<file path="src/rtl/mem_block_engine.sv">
// ---------------------------------------------------------------------------
// mem_block_engine
//
// Requester-side block engine for the 32K x 64 internal memory port.
// Runs one of three block operations per accepted START:
//    FILL  - write PATTERN to LEN consecutive words starting at DST
//    COPY  - read SRC+i, then write that word to DST+i, one word per 2 cycles
//    CHECK - pipelined reads of SRC+i, counting words that differ from PATTERN
// Read responses carry back the request tag, which is checked against the
// address that was actually requested.
//
// Ports
//    CLK                 clock, rising edge
//    RESET               synchronous reset, active low
//    START/OP            command strobe and opcode (00 FILL, 01 COPY, 10 CHECK)
//    SRC/DST/LEN         block source, destination (word addr) and word count
//    PATTERN             fill data / check compare value
//    BUSY/DONE/ERR       status: running, one-cycle completion, error flag
//    MISMATCH            saturating CHECK miscompare count
//    ACT/CMD/ADDR/BE/DI  memory request (CMD 1=read, BE active low)
//    TI                  request tag
//    DRDY/DO/TO          read response (valid one cycle after the read)
// ---------------------------------------------------------------------------
//  state       | meaning
//  ------------+-------------------------------------------------------------
//  S_IDLE      | waiting for START
//  S_FILL      | one pattern write per cycle
//  S_COPY_RD   | read request for the current COPY word
//  S_COPY_WR   | write of the returned word (suppressed on a bad response)
//  S_CHK       | one read per cycle, responses checked one cycle later
//  S_CHK_DRAIN | no request, checks the response to the last read
//  S_FIN       | one-cycle DONE pulse, BUSY low
// ---------------------------------------------------------------------------
module mem_block_engine #(
   parameter int TagWidth = 21
) (
   input  logic                CLK,
   input  logic                RESET,
   input  logic                START,
   input  logic [1:0]          OP,
   input  logic [14:0]         SRC,
   input  logic [14:0]         DST,
   input  logic [15:0]         LEN,
   input  logic [63:0]         PATTERN,
   output logic                BUSY,
   output logic                DONE,
   output logic                ERR,
   output logic [15:0]         MISMATCH,
   output logic                ACT,
   output logic                CMD,
   output logic [14:0]         ADDR,
   output logic [7:0]          BE,
   output logic [63:0]         DI,
   output logic [TagWidth-1:0] TI,
   input  logic                DRDY,
   input  logic [63:0]         DO,
   input  logic [TagWidth-1:0] TO
);

   typedef enum logic [2:0] {
      S_IDLE,
      S_FILL,
      S_COPY_RD,
      S_COPY_WR,
      S_CHK,
      S_CHK_DRAIN,
      S_FIN
   } state_t;

   localparam logic [1:0] OP_FILL = 2'b00;
   localparam logic [1:0] OP_COPY = 2'b01;
   localparam logic [1:0] OP_RSVD = 2'b11;

   state_t                state;
   logic                  act_r;
   logic                  cmd_r;
   logic [14:0]           addr_r;
   logic [7:0]            be_r;
   logic [63:0]           di_r;
   logic [TagWidth-1:0]   ti_r;
   logic                  busy_r;
   logic                  done_r;
   logic                  err_r;
   logic [15:0]           mis_r;

   logic [14:0]           src_ptr;
   logic [14:0]           dst_ptr;
   logic [14:0]           src_nxt;
   logic [14:0]           dst_nxt;
   logic [15:0]           remaining;     // words left after the current one
   logic [63:0]           pattern_r;
   logic                  rd_pend;       // a CHECK read was issued last cycle
   logic [14:0]           rd_addr;       // address of that read

   logic                  rsp_ok;
   logic                  wr_blocked;
   logic                  rsp_check;
   logic                  last_word;
   logic                  unused_to;

   function automatic logic [TagWidth-1:0] rd_tag(input logic [14:0] a);
      logic [TagWidth-1:0] t;
      t = '0;
      t[TagWidth-1] = 1'b1;
      t[14:0] = a;
      return t;
   endfunction

   assign src_nxt   = src_ptr + 15'd1;
   assign dst_nxt   = dst_ptr + 15'd1;
   assign last_word = (remaining == 16'd0);

   // The COPY write may only go out if the word it carries is the one we
   // asked for; otherwise the request is squashed in the same cycle.
   assign rsp_ok     = DRDY && (TO[14:0] == src_ptr);
   assign wr_blocked = (state == S_COPY_WR) && !rsp_ok;
   assign rsp_check  = (state == S_CHK) || (state == S_CHK_DRAIN);

   // Only the low 15 tag bits identify the request.
   assign unused_to = ^TO[TagWidth-1:15];

   assign ACT      = act_r && !wr_blocked;
   assign CMD      = cmd_r;
   assign ADDR     = addr_r;
   assign BE       = be_r;
   assign DI       = (state == S_COPY_WR) ? DO : di_r;
   assign TI       = ti_r;
   assign BUSY     = busy_r;
   assign DONE     = done_r;
   assign ERR      = err_r;
   assign MISMATCH = mis_r;

   always_ff @(posedge CLK) begin
      if (!RESET) begin
         state     <= S_IDLE;
         act_r     <= 1'b0;
         cmd_r     <= 1'b0;
         addr_r    <= '0;
         be_r      <= 8'hFF;
         di_r      <= '0;
         ti_r      <= '0;
         busy_r    <= 1'b0;
         done_r    <= 1'b0;
         err_r     <= 1'b0;
         mis_r     <= '0;
         src_ptr   <= '0;
         dst_ptr   <= '0;
         remaining <= '0;
         pattern_r <= '0;
         rd_pend   <= 1'b0;
         rd_addr   <= '0;
      end else begin
         done_r <= 1'b0;

         // CHECK response path: the response to the read of the previous
         // cycle is due now.
         if (rsp_check) begin
            if (DRDY && (DO != pattern_r) && (mis_r != 16'hFFFF)) begin
               mis_r <= mis_r + 16'd1;
            end
            if (rd_pend && (!DRDY || (TO[14:0] != rd_addr))) begin
               err_r <= 1'b1;
            end
         end

         case (state)
            S_IDLE, S_FIN: begin
               state  <= S_IDLE;
               busy_r <= 1'b0;
               act_r  <= 1'b0;
               cmd_r  <= 1'b0;
               be_r   <= 8'hFF;
               ti_r   <= '0;
               if (START) begin
                  err_r     <= (OP == OP_RSVD);
                  mis_r     <= '0;
                  pattern_r <= PATTERN;
                  src_ptr   <= SRC;
                  dst_ptr   <= DST;
                  remaining <= LEN - 16'd1;
                  rd_pend   <= 1'b0;
                  if ((OP == OP_RSVD) || (LEN == 16'd0)) begin
                     state  <= S_FIN;
                     done_r <= 1'b1;
                  end else begin
                     busy_r <= 1'b1;
                     act_r  <= 1'b1;
                     if (OP == OP_FILL) begin
                        state  <= S_FILL;
                        cmd_r  <= 1'b0;
                        addr_r <= DST;
                        be_r   <= 8'h00;
                        di_r   <= PATTERN;
                     end else begin
                        state  <= (OP == OP_COPY) ? S_COPY_RD : S_CHK;
                        cmd_r  <= 1'b1;
                        addr_r <= SRC;
                        ti_r   <= rd_tag(SRC);
                     end
                  end
               end
            end

            S_FILL: begin
               if (last_word) begin
                  state  <= S_FIN;
                  done_r <= 1'b1;
                  busy_r <= 1'b0;
                  act_r  <= 1'b0;
                  be_r   <= 8'hFF;
               end else begin
                  dst_ptr   <= dst_nxt;
                  addr_r    <= dst_nxt;
                  remaining <= remaining - 16'd1;
               end
            end

            S_COPY_RD: begin
               state  <= S_COPY_WR;
               cmd_r  <= 1'b0;
               addr_r <= dst_ptr;
               be_r   <= 8'h00;
               ti_r   <= '0;
            end

            S_COPY_WR: begin
               if (!rsp_ok || last_word) begin
                  if (!rsp_ok) begin
                     err_r <= 1'b1;
                  end
                  state  <= S_FIN;
                  done_r <= 1'b1;
                  busy_r <= 1'b0;
                  act_r  <= 1'b0;
                  be_r   <= 8'hFF;
               end else begin
                  state     <= S_COPY_RD;
                  src_ptr   <= src_nxt;
                  dst_ptr   <= dst_nxt;
                  remaining <= remaining - 16'd1;
                  cmd_r     <= 1'b1;
                  addr_r    <= src_nxt;
                  be_r      <= 8'hFF;
                  ti_r      <= rd_tag(src_nxt);
               end
            end

            S_CHK: begin
               rd_pend <= 1'b1;
               rd_addr <= src_ptr;
               if (last_word) begin
                  state <= S_CHK_DRAIN;
                  act_r <= 1'b0;
                  cmd_r <= 1'b0;
                  ti_r  <= '0;
               end else begin
                  src_ptr   <= src_nxt;
                  addr_r    <= src_nxt;
                  ti_r      <= rd_tag(src_nxt);
                  remaining <= remaining - 16'd1;
               end
            end

            S_CHK_DRAIN: begin
               rd_pend <= 1'b0;
               state   <= S_FIN;
               done_r  <= 1'b1;
               busy_r  <= 1'b0;
            end

            default: begin
               state  <= S_IDLE;
               busy_r <= 1'b0;
               act_r  <= 1'b0;
            end
         endcase
      end
   end

endmodule

</file>
<file path="config.mk">
export PLATFORM = asap7
export DESIGN_NAME = mem_block_engine
export DESIGN_NICKNAME = d
export VERILOG_FILES = /design/src/rtl/mem_block_engine.sv
export SDC_FILE = /design/constraint.sdc
export NUM_CORES = 1
export LEC_CHECK = 0
export BUFFER_PORTS_ARGS = -buffer_cell BUFx4_ASAP7_75t_R
export CAP_MARGIN = 20
export CORE_MARGIN = 3
export CORE_UTILIZATION = 30
export CORNER = BC
export DETAILED_ROUTE_END_ITERATION = 6
export SLEW_MARGIN = 10
export SYNTH_ARGS = -nofsm -noshare
export SYNTH_HDL_FRONTEND = slang
export SYNTH_SLANG_ARGS = --single-unit
</file>
<file path="constraint.sdc">
# times in ps, capacitances in fF
create_clock -name CLK -period 260 [get_ports CLK]
set_clock_uncertainty 5 [all_clocks]
set_input_delay 39 -clock CLK [delete_from_list [all_inputs] [get_ports CLK]]
set_output_delay 39 -clock CLK [all_outputs]
set_load 2 [all_outputs]
</file>
<file path="asap7_excerpts/config.mk">
# From asap7/config.mk (excerpt)
# A value set with ?= is a default, which the design's own settings replace.
export DONT_USE_CELLS          = *x1p*_ASAP7* *xp*_ASAP7*
export DONT_USE_CELLS          += SDF* ICG*
export MIN_ROUTING_LAYER       ?= M2
export MIN_CLK_ROUTING_LAYER   ?= M4
export MAX_ROUTING_LAYER       ?= M7
</file>
<file path="asap7_excerpts/tech.lef">
# From asap7/lef/asap7_tech_1x_201209.lef (excerpt)
LAYER M2
  TYPE ROUTING ;
  DIRECTION HORIZONTAL ;
  WIDTH 0.018 ;
  PITCH 0.045 0.036 ;
END M2
LAYER M3
  TYPE ROUTING ;
  DIRECTION VERTICAL ;
  PITCH 0.036 ;
  WIDTH 0.018 ;
END M3
LAYER M4
  TYPE ROUTING ;
  DIRECTION HORIZONTAL ;
  PITCH 0.048 ;
  WIDTH 0.024 ;
END M4
LAYER M5
  TYPE ROUTING ;
  DIRECTION VERTICAL ;
  PITCH 0.048 ;
  WIDTH 0.024 ;
END M5
LAYER M6
  TYPE ROUTING ;
  DIRECTION HORIZONTAL ;
  PITCH 0.064 ;
  WIDTH 0.032 ;
END M6
LAYER M7
  TYPE ROUTING ;
  DIRECTION VERTICAL ;
  PITCH 0.064 ;
  WIDTH 0.032 ;
  TYPE ROUTING ;
  DIRECTION VERTICAL ;
END M7
# From asap7/lef/asap7sc7p5t_28_R_1x_220121a.lef (excerpt)
SITE asap7sc7p5t
  CLASS CORE ;
  SIZE 0.054 BY 0.270 ;
END asap7sc7p5t
</file>
<file path="asap7_excerpts/setRC.tcl">
# From asap7/setRC.tcl (excerpt)
# Resistance in kohm and capacitance in fF, per um of wire. Final timing uses extracted values instead.
set_layer_rc -layer M2 -resistance 4.62311E-02 -capacitance 1.84542E-01
set_layer_rc -layer M3 -resistance 3.63251E-02 -capacitance 1.53955E-01
set_layer_rc -layer M4 -resistance 2.03083E-02 -capacitance 1.89434E-01
set_layer_rc -layer M5 -resistance 1.93005E-02 -capacitance 1.71593E-01
set_layer_rc -layer M6 -resistance 1.18619E-02 -capacitance 1.76146E-01
set_layer_rc -layer M7 -resistance 1.25311E-02 -capacitance 1.47030E-01
set_wire_rc -signal -resistance 3.23151E-02 -capacitance 1.73323E-01
set_wire_rc -clock -resistance 5.13971E-02 -capacitance 1.44549E-01
</file>
<file path="asap7_excerpts/cells.lib">
/* Excerpt of the cell library that the flow read, with its values unchanged. Cells: for some kinds
   of gate, the type with the most total area after synthesis. It also covers part of the worst
   setup path after synthesis. Some of that path's arcs have their delay table, in full. Of an arc's
   conditions, only those that set its delay on the path are kept. All files have the units and
   conditions of the first. Other cells, attributes and tables are omitted. */
/* asap7/lib/NLDM/asap7sc7p5t_AO_RVT_FF_nldm_211120.lib.gz */
library (asap7sc7p5t_AO_RVT_FF_nldm_211120) {
  delay_model : table_lookup;
  capacitive_load_unit (1,ff);
  leakage_power_unit : "1pW";
  time_unit : "1ps";
  voltage_unit : "1V";
  nom_temperature : 0;
  nom_voltage : 0.77;
  operating_conditions (PVT_0P77V_0C) {
    process : 1;
    temperature : 0;
    voltage : 0.77;
  }
  cell (AO21x1_ASAP7_75t_R) {
    area : 0.08748;
    leakage_power () {
      value : 82.0151;
    }
    pin (Y) {
      direction : output;
      function : "(A1 * A2) + (B)";
      max_capacitance : 46.08;
    }
    pin (A1) {
      direction : input;
      capacitance : 0.620008;
    }
    pin (A2) {
      direction : input;
      capacitance : 0.634173;
    }
    pin (B) {
      direction : input;
      capacitance : 0.634463;
    }
  }
}
/* asap7/lib/NLDM/asap7sc7p5t_INVBUF_RVT_FF_nldm_220122.lib.gz */
library (asap7sc7p5t_INVBUF_RVT_FF_nldm_211120) {
  lu_table_template (delay_template_7x7_x1) {
    variable_1 : input_net_transition;
    variable_2 : total_output_net_capacitance;
  }
  cell (BUFx3_ASAP7_75t_R) {
    area : 0.08748;
    pin (Y) {
      direction : output;
      function : "A";
      max_capacitance : 92.16;
      timing () {
        related_pin : "A";
        timing_sense : positive_unate;
        timing_type : combinational;
        cell_fall (delay_template_7x7_x1) {
          index_1 ("5, 10, 20, 40, 80, 160, 320");
          index_2 ("1.44, 2.88, 5.76, 11.52, 23.04, 46.08, 92.16");
          values ( \
            "12.1753, 13.7857, 16.5021, 21.2998, 30.376, 48.2728, 83.9723", \
            "13.7892, 15.4008, 18.1104, 22.91, 31.9999, 49.9048, 85.5989", \
            "16.8735, 18.4813, 21.196, 26.0084, 35.091, 52.977, 88.6855", \
            "21.4569, 23.1935, 26.0286, 30.9357, 40.0614, 57.9568, 93.6266", \
            "27.9178, 29.7985, 32.795, 37.8172, 47.0131, 64.9496, 100.498", \
            "36.7644, 38.8452, 42.1467, 47.4446, 56.6964, 74.5096, 110.114", \
            "49.6091, 51.953, 55.6697, 61.3955, 71.0156, 88.8578, 124.479" \
          );
        }
      }
    }
    pin (A) {
      direction : input;
      capacitance : 0.693513;
    }
  }
}
/* asap7/lib/NLDM/asap7sc7p5t_OA_RVT_FF_nldm_211120.lib.gz */
library (asap7sc7p5t_OA_RVT_FF_nldm_211120) {
  lu_table_template (delay_template_7x7_x1) {
    variable_1 : input_net_transition;
    variable_2 : total_output_net_capacitance;
  }
  cell (OA211x2_ASAP7_75t_R) {
    area : 0.11664;
    leakage_power () {
      value : 109.87;
    }
    pin (Y) {
      direction : output;
      function : "(A1 * B * C) + (A2 * B * C)";
      max_capacitance : 92.16;
      timing () {
        related_pin : "B";
        timing_sense : positive_unate;
        timing_type : combinational;
        when : "(A1 * !A2 * C)";
        cell_rise (delay_template_7x7_x1) {
          index_1 ("5, 10, 20, 40, 80, 160, 320");
          index_2 ("1.44, 2.88, 5.76, 11.52, 23.04, 46.08, 92.16");
          values ( \
            "19.9853, 22.859, 27.6357, 35.9594, 51.4934, 81.8854, 142.439", \
            "21.0047, 23.8775, 28.6563, 36.9866, 52.5196, 82.9174, 143.468", \
            "23.1398, 26.0131, 30.7879, 39.1017, 54.6335, 85.0333, 145.587", \
            "26.4805, 29.3783, 34.2161, 42.6223, 58.17, 88.5883, 149.136", \
            "31.1731, 34.1676, 39.0616, 47.5133, 63.1819, 93.7542, 154.264", \
            "36.3598, 39.571, 44.6272, 53.0895, 68.7343, 99.3143, 159.993", \
            "40.5788, 44.1709, 49.7275, 58.5501, 74.2858, 104.497, 165.414" \
          );
        }
      }
    }
    pin (A1) {
      direction : input;
      capacitance : 0.541166;
    }
    pin (A2) {
      direction : input;
      capacitance : 0.570419;
    }
    pin (B) {
      direction : input;
      capacitance : 0.437017;
    }
    pin (C) {
      direction : input;
      capacitance : 0.447261;
    }
  }
}
/* asap7/lib/NLDM/asap7sc7p5t_SIMPLE_RVT_FF_nldm_211120.lib.gz */
library (asap7sc7p5t_SIMPLE_RVT_FF_nldm_250407) {
  lu_table_template (delay_template_7x7) {
    variable_1 : input_net_transition;
    variable_2 : total_output_net_capacitance;
  }
  cell (NAND2x1_ASAP7_75t_R) {
    area : 0.08748;
    cell_leakage_power : 73.0228;
    leakage_power () {
      value : 73.0228;
    }
    pin (Y) {
      direction : output;
      function : "(!A) + (!B)";
      max_capacitance : 46.08;
    }
    pin (A) {
      direction : input;
      capacitance : 1.07898;
    }
    pin (B) {
      direction : input;
      capacitance : 1.08055;
    }
  }
  cell (OR5x1_ASAP7_75t_R) {
    area : 0.11664;
    pin (Y) {
      direction : output;
      function : "(A) + (B) + (C) + (D) + (E)";
      max_capacitance : 46.08;
      timing () {
        related_pin : "E";
        timing_sense : positive_unate;
        timing_type : combinational;
        cell_fall (delay_template_7x7) {
          index_1 ("5, 10, 20, 40, 80, 160, 320");
          index_2 ("0.72, 1.44, 2.88, 5.76, 11.52, 23.04, 46.08");
          values ( \
            "31.5083, 34.6834, 39.835, 48.3359, 63.0679, 90.3514, 143.77", \
            "32.3439, 35.5111, 40.6736, 49.1681, 63.9006, 91.1815, 144.6", \
            "33.7983, 36.968, 42.1233, 50.6051, 65.3382, 92.6386, 146.06", \
            "36.176, 39.3605, 44.5211, 53.0345, 67.7755, 95.0875, 148.482", \
            "39.1863, 42.4702, 47.7857, 56.4203, 71.3412, 98.781, 152.188", \
            "43.464, 46.8916, 52.3713, 61.2829, 76.4368, 104.05, 157.606", \
            "50.9656, 54.6716, 60.5459, 69.905, 85.5438, 113.487, 167.243" \
          );
        }
      }
    }
    pin (A) {
      direction : input;
      capacitance : 0.56734;
    }
    pin (B) {
      direction : input;
      capacitance : 0.522478;
    }
    pin (C) {
      direction : input;
      capacitance : 0.520474;
    }
    pin (D) {
      direction : input;
      capacitance : 0.52088;
    }
    pin (E) {
      direction : input;
      capacitance : 0.561649;
    }
  }
  cell (XNOR2x2_ASAP7_75t_R) {
    area : 0.16038;
    cell_leakage_power : 154.365;
    leakage_power () {
      value : 154.365;
    }
    pin (Y) {
      direction : output;
      function : "(A * B) + (!A * !B)";
      max_capacitance : 92.16;
    }
    pin (A) {
      direction : input;
      capacitance : 1.08224;
    }
    pin (B) {
      direction : input;
      capacitance : 1.01434;
    }
  }
}
/* asap7/lib/NLDM/asap7sc7p5t_SEQ_RVT_FF_nldm_220123.lib */
library (asap7sc7p5t_SEQ_RVT_FF_nldm_220123) {
  cell (DFFHQNx1_ASAP7_75t_R) {
    area : 0.2916;
    leakage_power () {
      value : 150.698;
    }
    pin (QN) {
      direction : output;
      function : "IQN";
      max_capacitance : 46.08;
    }
    pin (CLK) {
      direction : input;
      capacitance : 0.52201;
    }
    pin (D) {
      direction : input;
      capacitance : 0.62135;
    }
    ff (IQN,IQNN) {
      clocked_on : "CLK";
      next_state : "!D";
    }
  }
}
</file>
# Use of the excerpt's cells after synthesis
synth_cell_usage:
  columns: ["lib_cell", "count", "total_area_um2"]
  rows:
  - ["DFFHQNx1", 246, 71.734]
  - ["OA211x2", 198, 23.095]
  - ["NAND2x1", 236, 20.645]
  - ["AO21x1", 157, 13.734]
  - ["XNOR2x2", 77, 12.349]
  - ["BUFx3", 16, 1.400]
  - ["OR5x1", 12, 1.400]
  - ["types not in the excerpt (34)", 778, 71.194]
  - ["all cells", 1720, 215.551]

# Worst setup path after synthesis, arc by arc
# OpenSTA, ideal clock, no wires.
synth_launch:
  path_kind: "register -> register"
  launch_clock_arrival_ps: 0.0
synth_path_arcs:
  columns: ["lib_cell", "arc", "edges", "in_slew_ps", "output_load_fF", "cell_delay_ps"]
  rows:
  - ["DFFHQNx1", "CLK to QN", "rise to rise", 0.0, 1.09, 33.9]
  - ["BUFx4f", "A to Y", "rise to rise", 15.1, 6.93, 18.3]
  - ["XNOR2x2", "A to Y", "rise to fall", 13.6, 1.08, 26.1]
  - ["OR5x1", "E to Y", "fall to fall", 7.7, 1.58, 35.6]
  - ["OR5x1", "D to Y", "fall to fall", 16.0, 1.72, 37.1]
  - ["AO32x1", "A3 to Y", "fall to fall", 16.8, 0.69, 24.5]
  - ["BUFx3", "A to Y", "fall to fall", 8.6, 8.14, 19.7]
  - ["BUFx3", "A to Y", "fall to fall", 16.6, 9.73, 23.4]
  - ["NAND2x1", "B to Y", "fall to rise", 19.2, 0.44, 8.8]
  - ["OA211x2", "B to Y", "rise to rise", 11.3, 0.62, 19.6]
synth_capture:
  t_arrival_ps: 247.2
  required_time_ps: 239.8
  path_slack_ps: -7.4

==> out/results.ini <==
[run_status]
status=finished with violations
failed_checks=setup timing

[place]
routabilityCongestion=0.597
dpl-instance-area_sq_um=266
dp_hpwl_mm=5.81
port_buffers=318

[global_route]
gr-total-overflow=0
grt.busiest_layer=M2
grt_pass1_vias=17000
grt_pass1_wl_mm=10.7
gr-usage-all-layers_pct=7.99
gr-usage-m2_pct=17.3
grt.m4_usage_pct=3.64
grt_max_degree=89
grtUsagem3_pct=15.5

[timing]
finalSetupViolations=109
tns_ps=-2651
fin_ws_ps=-42.7
max_slew_margin_pct=65.4
rsz0062_at_grt=yes
maxSlewViolCount=0
final_hold_viol_count=0
max_freq_mhz=3300
holdWs_ps=4.10
worst_slew_pin_slew_ps=111
layout_worst_path_cycle_share_pct=116
fin_crit_ps=303

[cts]
cts_root_buf=BUFx8
clockBufferDepth=3
insertion_delay_ps=69
htreeDepth=1
cts.sinks=246
cts_tree=built
clkTransAtPathRegs_ps=16
cts_buffers=16

[drt]
wirelength_mm=7.55
drtIter0Drc=495
vias=18800
wl_per_cell_um=2.99
viasPerCell=7.43
wl_m3_mm=3.41
first_pass_iters=4
drc=0
route.m4.wl_um=970
ant_nets=0
wl_m2_mm=2.76

[layout]
area_growth_pct=35.2
finalNetCount=2471
fill_cells=3338
n_antenna_cell=0
final_layout_size_suffix_gt1_share_pct=52.3
multi_input_area_sq_um=132
seq_area_sq_um=71.8
finalInstanceArea_sq_um=291

[synthesis]
async_flop_share_pct=0
ys_types=41
ys_warn_count=1
synthFlopType=DFFHQNx1
synth_cells=1720
synth_seq_cells=246
syn_area_sq_um=216
ys_seq_area_share_pct=33.3
avgSynthCellArea_sq_um=0.125

[die]
pin_count=330
die_h_um=32.8
core_area_sq_um=707
rows=98
die_w_um=32.8
die_area_sq_um=1080
start_util_pct=30.5

[setup_path]
cp_data_arrival_time_ps=259
end_kind=output pin
required_ps=216
cp-start-kind=flop
crit_fanout=2
critPathKind=reg2out
ff2ff_setup_slack_ps=-14

[power]
power_mw=9.60
power_density_nw_per_um2=32900
leakagePower_nw=214
ir_drop_v=0.00919

[run]
cap_violations=0

[hold_path]
hp-class=in2reg

-- path summary, 6_finish.rpt --
path / from / endpoint / cells past startpoint
setup reg to reg: state[2] / ADDR[5] / 10
hold reg to reg: MISMATCH[15] / MISMATCH[15] / 1
setup / recovery: src_ptr[10] / ACT / 7
hold / removal: PATTERN[62] / pattern_r[62] / 3
-- layout by cell type, fill, tap and decap left out, types with 5 or more instances in the layout --
cell / synthesis / final
BUFx4: 0 / 254
OR4x1: 33 / 32
XOR2x2: 31 / 31
AO32x1: 15 / 15
NAND2x2: 1 / 7
OA211x2: 198 / 198
NOR2x1: 99 / 64
TIELOx1: 1 / 5
OA21x2: 45 / 45
BUFx4f: 2 / 68
AND3x1: 64 / 63
AO221x1: 27 / 27
XNOR2x2: 77 / 77
AO21x1: 157 / 154
BUFx2: 124 / 80
OAI21x1: 15 / 15
OR3x1: 46 / 46
BUFx3: 16 / 208
OR5x1: 12 / 12
AND5x1: 9 / 7
BUFx6f: 2 / 39
NAND2x1: 236 / 231
AND2x2: 58 / 56
AOI21x1: 20 / 20
AOI211x1: 6 / 6
OR2x2: 24 / 24
AND4x1: 25 / 25
BUFx12f: 0 / 19
NOR2x2: 0 / 35
DFFHQNx1: 246 / 244
INVx1: 107 / 106
BUFx16f: 0 / 17
-- cell families (layout without fill, tap and decap cells) --
family | after synthesis | after routing | share of synthesized area [%]
compound gates | 498 | 498 | 25.4
other cells | 1 | 5 | 0.0203
xor+xnor | 109 | 109 | 8.12
buf+inv | 251 | 803 | 7.26
flops | 246 | 246 | 33.3
simple gates | 615 | 618 | 25.9
-- per-stage QoR --
step | setup slack [ps] | utilization (%) | instances
2_1_floorplan | 0.157 | - | 1724
3_3_place_gp | -29.5 | 37.6 | 2364
3_5_place_dp | -30.3 | 37.6 | 2364
4_1_cts | -50.5 | 40.9 | 2512
5_1_grt | -55.1 | 41.2 | 2525
6_report | -42.7 | 41.2 | 2525
-- worst max-delay path, stage by stage (launching register included) --
cell and delay, ps:
DFFHQNx1 41, XNOR2x2 28, OR4x1 28, OR5x1 35, NOR2x1 15, NOR2x1 14, NOR2x1 14, BUFx4f 16
-- where the power goes --
part,switching (mW),total (mW),internal (mW)
clock,0.568,1.18,0.611
combinational,2.73,5.92,3.19
sequential,0.305,2.50,2.20
total,3.60,9.60,6.00
-- cells in the mapped netlist (2+ instances only) --
cell	n	area (sq um)
BUFx6f	2	0.292
OA21x2	45	4.59
DFFHQNx1	246	71.7
AO21x1	157	13.7
OA211x2	198	23.1
AO32x1	15	1.75
NOR3x1	3	0.481
AND2x2	58	5.07
AOI21x1	20	2.33
OAI21x1	15	1.75
OR2x2	24	2.10
AOI211x1	6	1.05
BUFx4f	2	0.233
OR4x1	33	3.37
OR3x1	46	4.02
AND4x1	25	2.55
AOI22x1	3	0.437
NAND3x1	4	0.642
XNOR2x2	77	12.3
NOR2x1	99	8.66
BUFx3	16	1.40
NAND2x1	236	20.6
AO31x2	2	0.467
XOR2x2	31	4.97
AO22x1	3	0.394
OA22x2	2	0.292
AND3x1	64	5.60
AND5x1	9	1.05
OR5x1	12	1.40
INVx1	107	4.68
BUFx2	124	9.04
AO221x1	27	3.94
-- per-layer routing --
layer,up-vias,part of all wire [%]
M3,1271,45
M2,10200,36
M7,-,0
M1,7118,-
M5,2,5.5
M4,215,13
M6,0,0
-- sequential cells by signal (all words and copies together), names as in the netlist --
register   cells
MISMATCH      16
rd_addr       15
remaining     16
BE             1
rd_pend        1
di_r          64
CMD            1
ERR            1
state          3
pattern_r     64
DONE           1
src_ptr       15
act_r          1
BUSY           1
TI            16
dst_ptr       15
ADDR          15
-- layout make-up --
| cell class | count | area share [%] |
|---|---|---|
| clock buffer | 21 | 1.91 |
| timing repair buffer | 669 | 23.9 |
| multi-input combinational | 1225 | 45.2 |
| clock inverter | 6 | 0.280 |
| tap | 246 | 2.46 |
| inverter | 107 | 1.61 |
| sequential | 246 | 24.6 |
| tie | 5 | 0.0750 |
-- what timing repair did --
item,in CTS,in global routing
resized for setup,161,21
hold buffers,77,2
setup buffers,26,10
cloned,18,2
endpoints found under the hold margin,135,2
endpoints found under the setup margin,93,160
pin swaps,23,30
No activity file was read; power rests on OpenSTA's default activity.
